$ cat src/rtl/rotfpga_scan_loader.sv
// -----------------------------------------------------------------------------
// rotfpga_scan_loader
//
// Purpose
//   Streams configuration bytes into the rotatable-tile FPGA core's scan
//   chain, LSB first, for exactly CHAIN_LEN bits. While it shifts, it captures
//   the bits leaving the chain and returns them as readback bytes. A full load
//   therefore also dumps the previous configuration.
//
//   Each byte costs one accept cycle plus up to eight shift cycles. When
//   CHAIN_LEN is not a multiple of 8, only the low CHAIN_LEN mod 8 bits of the
//   last byte are shifted. The unused upper bits of that readback byte read 0.
//
// Parameters
//   CHAIN_LEN  total scan-chain length in bits (>= 1)
//   CNT_W      bit-counter width, 2**CNT_W > CHAIN_LEN
//
// Ports
//   clk       in   system clock, rising edge
//   rst_n     in   asynchronous active-low reset
//   start     in   begin a load (sampled only while idle)
//   abort     in   synchronous abort, highest priority
//   in_data   in   configuration byte, bit 0 shifted first
//   in_valid  in   in_data valid
//   in_ready  out  loader accepts a byte this cycle (decoded from state)
//   scan_en   out  scan enable to the core
//   scan_do   out  serial data into the core chain
//   scan_di   in   serial data out of the core chain
//   rb_data   out  readback byte, bit i = i-th bit captured in that byte
//   rb_valid  out  one-cycle strobe qualifying rb_data (no back-pressure)
//   busy      out  high in every state except idle (decoded from state)
//   done      out  one-cycle strobe when the last chain bit has been shifted
// -----------------------------------------------------------------------------
module rotfpga_scan_loader #(
    parameter int CHAIN_LEN = 512,
    parameter int CNT_W     = 10
) (
    input  logic       clk,
    input  logic       rst_n,
    input  logic       start,
    input  logic       abort,
    input  logic [7:0] in_data,
    input  logic       in_valid,
    output logic       in_ready,
    output logic       scan_en,
    output logic       scan_do,
    input  logic       scan_di,
    output logic [7:0] rb_data,
    output logic       rb_valid,
    output logic       busy,
    output logic       done
);

    typedef enum logic [1:0] {
        S_IDLE  = 2'd0,
        S_LOAD  = 2'd1,
        S_SHIFT = 2'd2
    } state_t;

    // Counter value held while the final chain bit is on the pins.
    localparam logic [CNT_W-1:0] LAST_BIT = CNT_W'(CHAIN_LEN - 1);

    state_t           state_q,    state_d;
    logic [CNT_W-1:0] cnt_q,      cnt_d;      // bits shifted so far in this load
    logic [2:0]       bit_q,      bit_d;      // byte-local bit index k
    logic [7:0]       tx_q,       tx_d;       // byte being shifted out
    logic [7:0]       rx_q,       rx_d;       // bits captured for this byte
    logic             scan_en_q,  scan_en_d;
    logic             scan_do_q,  scan_do_d;
    logic [7:0]       rb_data_q,  rb_data_d;
    logic             rb_valid_q, rb_valid_d;
    logic             done_q,     done_d;

    // Helper terms for the SHIFT state.
    logic       chain_end;
    logic       byte_end;
    logic [2:0] bit_nxt;
    logic [7:0] rx_cap;

    // -------------------------------------------------------------------------
    // State and datapath registers
    // -------------------------------------------------------------------------
    // Reset is asynchronous on every register. This lets scan_en drop as soon
    // as rst_n falls, even in the middle of a shift.
    always_ff @(posedge clk or negedge rst_n) begin
        if (!rst_n) begin
            state_q    <= S_IDLE;
            cnt_q      <= '0;
            bit_q      <= '0;
            tx_q       <= '0;
            rx_q       <= '0;
            scan_en_q  <= 1'b0;
            scan_do_q  <= 1'b0;
            rb_data_q  <= '0;
            rb_valid_q <= 1'b0;
            done_q     <= 1'b0;
        end else begin
            state_q    <= state_d;
            cnt_q      <= cnt_d;
            bit_q      <= bit_d;
            tx_q       <= tx_d;
            rx_q       <= rx_d;
            scan_en_q  <= scan_en_d;
            scan_do_q  <= scan_do_d;
            rb_data_q  <= rb_data_d;
            rb_valid_q <= rb_valid_d;
            done_q     <= done_d;
        end
    end

    // -------------------------------------------------------------------------
    // Next-state and registered-output logic
    // -------------------------------------------------------------------------
    always_comb begin
        state_d    = state_q;
        cnt_d      = cnt_q;
        bit_d      = bit_q;
        tx_d       = tx_q;
        rx_d       = rx_q;
        scan_en_d  = 1'b0;
        scan_do_d  = 1'b0;
        rb_data_d  = rb_data_q;
        rb_valid_d = 1'b0;
        done_d     = 1'b0;

        // A byte ends after bit 7, or earlier when it is the last chain bit.
        chain_end = (cnt_q == LAST_BIT);
        byte_end  = (bit_q == 3'd7) || chain_end;
        bit_nxt   = bit_q + 3'd1;

        // rx_q is cleared when a byte is accepted, so bits past a partial
        // last byte stay 0 in the readback.
        rx_cap         = rx_q;
        rx_cap[bit_q]  = scan_di;

        if (abort) begin
            // Abort beats everything else. The defaults drop scan_en/scan_do
            // and suppress rb_valid and done.
            state_d = S_IDLE;
        end else begin
            unique case (state_q)
                S_IDLE: begin
                    if (start) begin
                        state_d = S_LOAD;
                        cnt_d   = '0;
                        bit_d   = '0;
                    end
                end

                S_LOAD: begin
                    // in_ready is high for the whole of LOAD. Accepting a byte
                    // drives its bit 0 onto the pins for the first shift edge.
                    if (in_valid) begin
                        tx_d      = in_data;
                        rx_d      = '0;
                        bit_d     = '0;
                        scan_en_d = 1'b1;
                        scan_do_d = in_data[0];
                        state_d   = S_SHIFT;
                    end
                end

                S_SHIFT: begin
                    // The core shifts on this edge, and scan_di is sampled on
                    // the same edge.
                    rx_d  = rx_cap;
                    cnt_d = cnt_q + 1'b1;
                    bit_d = bit_nxt;
                    if (byte_end) begin
                        rb_valid_d = 1'b1;
                        rb_data_d  = rx_cap;
                        if (chain_end) begin
                            done_d  = 1'b1;
                            state_d = S_IDLE;
                        end else begin
                            state_d = S_LOAD;
                        end
                    end else begin
                        scan_en_d = 1'b1;
                        scan_do_d = tx_q[bit_nxt];
                    end
                end

                default: begin
                    state_d = S_IDLE;
                end
            endcase
        end
    end

    // -------------------------------------------------------------------------
    // Outputs
    // -------------------------------------------------------------------------
    // scan_do_d is forced to 0 whenever scan_en_d is 0, so scan_do is low
    // whenever the chain is not enabled.
    assign scan_en  = scan_en_q;
    assign scan_do  = scan_do_q;
    assign rb_data  = rb_data_q;
    assign rb_valid = rb_valid_q;
    assign done     = done_q;

    // Handshake and status are decoded from the registered state.
    assign in_ready = (state_q == S_LOAD);
    assign busy     = (state_q != S_IDLE);

endmodule
$ cat config.mk
export PLATFORM = asap7
export DESIGN_NAME = rotfpga_scan_loader
export DESIGN_NICKNAME = d
export VERILOG_FILES = /design/src/rtl/rotfpga_scan_loader.sv
export SDC_FILE = /design/constraint.sdc
export NUM_CORES = 1
export LEC_CHECK = 0
export BUFFER_PORTS_ARGS = -buffer_cell BUFx2_ASAP7_75t_R
export CORE_MARGIN = 1.2
export CORE_UTILIZATION = 40
export CORNER = TC
export DETAILED_ROUTE_END_ITERATION = 12
export PLACE_DENSITY = 0.66
export SYNTH_ARGS = -nofsm -noshare
export SYNTH_HDL_FRONTEND = slang
export SYNTH_SLANG_ARGS = --single-unit
$ cat constraint.sdc
# times in ps, capacitances in fF
create_clock -name clk -period 320 [get_ports clk]
set_input_delay 64 -clock clk [delete_from_list [all_inputs] [get_ports clk]]
set_output_delay 64 -clock clk [all_outputs]
set_load 2 [all_outputs]
==> qor.yml, run 1 <==
clocking:
  cts-resized-gates: 0
  cts_tree: "done"
  numClockSinks: 43
  ctsHtreeMaxLevel: 2
  insertion_delay_ps: 57
  clock_path_buffers: 2
  clkTransAtPathRegs_ps: 44
  root_buffer: "BUFx2"
  cts_buffers: 5
  postCtsSetupBuffers: 0
  cts_hold_buf: 0
route:
  dr.pass1.iters: 3
  drc: 0
  m2_length_um: 241
  drtAntennaViolNets: 0
  vias: 2255
  viasPerCell: 5.93
  drtIter0Drc: 72
  m3WireLength_um: 251
  wire_per_inst_um: 1.47
  wirelength_um: 557
  wl_m4_um: 52
  top_layer_used: "M5"
global_route:
  overflow: 0
  grtUsageTotal_pct: 5.39
  grt_pass1_wl_um: 967
  grt_pass1_vias: 2130
  grt_max_degree: 44
sta:
  period_share_pct: 91.1
  max_freq_ghz: 3.43
  finalClockSkew_ps: 6.72
  max_slew_margin_pct: 37.6
  rsz0062_at_grt: "no"
  min_period_ps: 291
  whs_ps: 19.5
  final_max_slew_viol_count: 0
  finalSetupTns_ps: 0
  tightestPinTransition_ps: 200
  hold_viol_final: 0
  setup_viol: 0
die:
  num_rows: 33
  fp.dieH_um: 11.6
  io_pins: 28
  die_w_um: 11.6
  initial_utilization_pct: 41.5
  die_area_um2: 134
  fp.coreArea_um2: 81.3
synthesis:
  synth_area_um2: 33.8
  yosys_warnings: 1
  ys_seq_area_share_pct: 48.3
  synthCells: 237
  synth_cell_types: 29
  synth-seq-cells: 43
  syn_area_per_cell_um2: 0.142
worst_setup_path:
  cp_top_family: "simple AND/OR/NAND/NOR gates"
  worstSetupStartpointType: "flip-flop"
  crit_chain: "OR4x1 -> OR4x1 -> AO21x2 -> INVx8 -> OA211x2 -> AOI21x1"
  r2r_slack_ps: 29
  crit_path_max_incr_delay_ps: 81
  cp_data_arrival_time_ps: 342
  crit_required_ps: 370
  critPathSlowestCell: "DFFASRHQNx1"
  crit_fanout: 9
  path_common_cell: "OR4x1"
  path_buf_inv: 1
  endpoint_kind: "flip-flop"
  worstSetupPathType: "reg2reg"
finish:
  fillCellCount: 453
  areaGrowthSynthToFinish_pct: 19.4
  multi_input_area_um2: 14.7
  seqCellArea_um2: 16.3
  fin_nets: 327
  drive_gt1_share_pct: 29.9
  antenna_cells: 0
run:
  drv_cap: 0
power_and_ir_drop:
  power_density_mw_per_mm2: 9760
  total_power_w: 0.000393
  p_leak_nw: 29.4
  vdd_ir_drop_max_mv: 2.38
place:
  routabilityCongestion: 0.549
  dp_hpwl_um: 427
  io_buffers: 27
status:
  status: "finished, final reports clean"
hold_path:
  min_path_type: "in2reg"
cells in the mapped netlist:
cell type,count,area (um^2)
OA21x2,19,1.94
OR4x1,9,0.919
NOR2x1,5,0.437
AO33x2,1,0.146
AOI21x1,7,0.816
AO221x1,1,0.146
BUFx2,7,0.510
AND2x2,8,0.700
OA211x2,7,0.816
BUFx6f,2,0.292
AOI22x1,1,0.146
INVx2,1,0.0583
AND3x1,8,0.700
OAI22x1,5,0.729
XOR2x2,1,0.160
AND3x2,2,0.204
INVx8,1,0.146
NAND2x1,26,2.27
OR3x2,1,0.102
TIEHIx1,1,0.0437
DFFASRHQNx1,43,16.3
AO211x2,1,0.233
AO32x1,5,0.583
OR2x2,5,0.437
BUFx3,2,0.175
INVx1,35,1.53
OAI21x1,11,1.28
OR3x1,10,0.875
AO21x1,12,1.05
registers in the layout, summed over array words and instances (netlist names):
name      count
cnt_q        10
done          1
bit_q         3
tx_q          8
rb_valid      1
scan_en       1
rx_q          8
rb_data       8
state_q       2
scan_do       1
logic make-up after synthesis:
kind of cell / after synthesis / synth area share [%]
xor gates and xnor gates: 1 / 0.475
other: 1 / 0.130
buffers and inverters: 48 / 8.03
AOI/OAI and AO/OA: 70 / 23.4
DFF: 43 / 48.3
and+or+nand+nor: 74 / 19.7
worst paths after layout:
check                                    endpoint                    from  cells after the start
setup / recovery           rb_data[7]$_DFFE_PN0P_    cnt_q[4]$_DFFE_PN0P_                      6
hold / removal                tx_q[2]$_DFFE_PN0P_              in_data[2]                      2
hold reg to reg            rb_data[3]$_DFFE_PN0P_  rb_data[3]$_DFFE_PN0P_                      1
setup reg to reg           rb_data[7]$_DFFE_PN0P_    cnt_q[4]$_DFFE_PN0P_                      6
min in group asynchronous     rx_q[1]$_DFFE_PN0P_                   rst_n                      1
max in group asynchronous     rx_q[4]$_DFFE_PN0P_                   rst_n                      1
power breakdown:
group / internal [W] / switching [W] / leakage, nW
Clock: 0.0000324 / 0.0000547 / 0.853
Sequential: 0.000151 / 0.0000183 / 6.98
Combinational: 0.0000673 / 0.0000692 / 21.6
stage by stage:
step	util (%)	cell area, um^2	setup slack, ps	cells
6_report	49.5	40.3	28.6	380
5_1_grt	49.5	40.3	21.1	380
4_1_cts	49.5	40.3	6.09	380
3_3_place_gp	48.6	39.5	22.1	372
3_5_place_dp	48.6	39.5	15.4	372
2_1_floorplan	-	35.6	32.1	279
layout make-up:
type | count | area share, %
well taps | 66 | 4.78
flip-flops and latches | 43 | 40.5
clock buffers | 6 | 1.41
clock inverters | 2 | 0.434
inverters | 37 | 4.31
tie cells | 43 | 4.67
repair buffers | 38 | 7.42
multi-input cells | 145 | 36.5
routing by layer:
layer / vias to the layer above / GRT usage [%]
M1: 908 / -
M7: - / 0
M3: 104 / 10.0
M2: 1234 / 13.0
M4: 9 / 2.01
M5: 0 / 1.47
M6: 0 / 0
placed cells by master (no fill, tap or decap), types with 7 or more instances in the layout:
master	count
AND2x2	8
AND3x1	8
AO21x1	11
AOI21x1	7
BUFx2	32
BUFx3	10
DFFASRHQNx1	43
INVx1	35
NAND2x1	26
OA211x2	7
OA21x2	19
OAI21x1	11
OR3x1	10
OR4x1	9
TIEHIx1	43
(Power assumes the default switching activity.)
==> inputs of run 2 (changes only) <==
CORE_MARGIN = unset   (was 1.2)
==> run 2 against run 1 <==
Via count fell by 1.3%. Worst setup slack improved by 1.3 ps. Clock-buffer cell count decreased by 1. Sequential power about the same. Maximum frequency grew 0.44%. Global-route usage is 0.46 points higher. Register-to-register slack barely moved. Largest cell class unchanged.
==> qor.yml, run 2 (same netlist as run 1, synthesis figures left out) <==
clocking:
  clock_path_buffers: 2  # unchanged
  cts_buffers: 5  # unchanged
  clkTransAtPathRegs_ps: 44  # about the same
  numClockSinks: 43  # unchanged
  root_buffer: "BUFx2"
  postCtsSetupBuffers: 0  # unchanged
  cts_tree: "done"
  cts_hold_buf: 0  # unchanged
  ctsHtreeMaxLevel: 2  # unchanged
  insertion_delay_ps: 58  # about the same
run:
  drv_cap: 0  # unchanged
route:
  vias: 2225  # -1.3%
  drtIter0Drc: 62  # -14%
  dr.pass1.iters: 2  # -1
  viasPerCell: 5.86  # -1.3%
  drtAntennaViolNets: 0  # unchanged
  wire_per_inst_um: 1.47  # +0.18%
  wirelength_um: 558  # +0.18%
  drc: 0  # unchanged
worst_setup_path:
  path_common_cell: "OR4x1"
  worstSetupPathType: "reg2reg"
  worstSetupStartpointType: "flip-flop"
  critPathSlowestCell: "DFFASRHQNx1"
  crit_path_max_incr_delay_ps: 81  # about the same
  crit_chain: "OR4x1 -> OR4x1 -> AO21x2 -> INVx8 -> OA211x2 -> AOI21x1"
  endpoint_kind: "flip-flop"
  crit_fanout: 9  # unchanged
  crit_required_ps: 374  # +4 ps
  cp_data_arrival_time_ps: 344  # +3 ps
finish:
  antenna_cells: 0  # unchanged
  fin_cells: 380  # unchanged
  fillCellCount: 458  # +1.1%
  drive_gt1_share_pct: 29.9  # unchanged
  fin_nets: 327  # unchanged
  areaGrowthSynthToFinish_pct: 19.7
  largest_reg_flops: 10  # unchanged
  largest_register: "cnt_q"
  final_cell_mix: "43 x DFFASRHQNx1, 43 x TIEHIx1, 35 x INVx1, 32 x BUFx2, 26 x NAND2x1"
sta:
  max_slew_margin_pct: 40.9  # +3.3 points
  setup_viol: 0  # unchanged
  period_share_pct: 90.7  # -0.40 points
  final_max_slew_viol_count: 0  # unchanged
  finalClockSkew_ps: 5.82  # -0.900 ps
  setup_ws_ps: 29.9  # +1.28 ps
  rsz0062_at_grt: "no"
  min_period_ps: 290  # -1.28 ps
  max_freq_ghz: 3.45  # +0.44%
  tightestPinTransition_ps: 189  # -10.6 ps
  hold_viol_final: 0  # unchanged
  finalSetupTns_ps: 0  # unchanged
hold_path:
  min_path_type: "in2reg"
place:
  dp.cells: 372  # unchanged
  io_buffers: 27  # unchanged
  dp_hpwl_um: 420  # -1.6%
  dp_slack_ps: 16.8  # +1.45 ps
  routabilityCongestion: 0.547  # -0.31%
global_route:
  grt_pass1_vias: 2049  # -3.8%
  grtUsageTotal_pct: 5.85  # +0.46 points
  grt_pass1_wl_um: 935  # -3.3%
  overflow: 0  # unchanged
  grt_max_degree: 44  # unchanged
die:
  num_rows: 33  # unchanged
  initial_utilization_pct: 41.5  # unchanged
  fp.coreArea_um2: 81.3  # unchanged
  die_w_um: 11.2  # -3.5%
  die_area_um2: 125  # -6.8%
  io_pins: 28  # unchanged
  fp.dieH_um: 11.2  # -3.5%
power_and_ir_drop:
  p_leak_nw: 29.2  # -0.65%
  power_density_mw_per_mm2: 9570  # -1.9%
  vdd_ir_drop_max_mv: 2.06  # -13%
status:
  status: "finished, final reports clean"
[run 2: metal layers]
metal  wire (um)  global-route usage, %  vias up
M1             -                      -      908
M2           248                   14.2     1223
M3           251                   10.6       83
M4            46                   2.34       11
M5            12                   1.72        0
M6             0                      0        0
M7             0                      0        -
[run 2: worst paths after layout]
path | startpoint | end | slack (ps) | cells after the start
setup / recovery | cnt_q[4]$_DFFE_PN0P_ | rb_data[7]$_DFFE_PN0P_ | 30 | 6
hold / removal | in_data[2] | tx_q[2]$_DFFE_PN0P_ | 19 | 2
setup reg to reg | cnt_q[4]$_DFFE_PN0P_ | rb_data[7]$_DFFE_PN0P_ | 30 | 6
hold reg to reg | rb_data[2]$_DFFE_PN0P_ | rb_data[2]$_DFFE_PN0P_ | 55 | 1
max in group asynchronous | rst_n | cnt_q[6]$_DFFE_PN0P_ | 244 | 1
min in group asynchronous | rst_n | rb_data[1]$_DFFE_PN0P_ | 35 | 1
[run 2: per-stage QoR]
stage	area, um^2	power, W	util, %	hold slack, ps
6_report	40.4	0.000387	49.7	18.9
5_1_grt	40.4	0.000403	49.7	14.1
4_1_cts	40.4	0.000389	49.7	17.5
3_5_place_dp	39.5	0.000312	48.6	58.3
3_3_place_gp	39.5	0.000310	48.6	58.3
2_1_floorplan	35.6	0.000284	-	42.8
[run 2: area by class of cell]
cell class,count,area (um^2),area share [%]
tie cells,43,1.88,4.66
repair buffers,38,2.99,7.40
flip-flops and latches,43,16.3,40.4
well taps,66,1.92,4.77
multi-input cells,145,14.7,36.4
inverters,37,1.74,4.30
clock buffers,5,0.365,0.903
clock inverters,3,0.481,1.19
[run 2: where the power goes]
part | total [W] | leakage [nW] | internal (W) | switching, W
clock | 0.0000800 | 0.662 | 0.0000214 | 0.0000586
combinational | 0.000137 | 21.6 | 0.0000673 | 0.0000695
sequential | 0.000170 | 6.98 | 0.000151 | 0.0000187
total | 0.000387 | 29.2 | 0.000240 | 0.000147
[run 2: repair_timing]
| action | 4_1_cts | 5_1_grt |
|---|---|---|
| endpoints found under the hold margin | 0 | 0 |
| endpoints found under the setup margin | 0 | 1 |
| gates resized for setup | 0 | 1 |
[run 2: critical path, delay by kind of cell, from the launching register on]
| family | cells | cell delay, ps |
|---|---|---|
| buf+inv | 1 | 16 |
| flops | 1 | 81 |
| compound gates | 3 | 88 |
| simple gates | 2 | 99 |
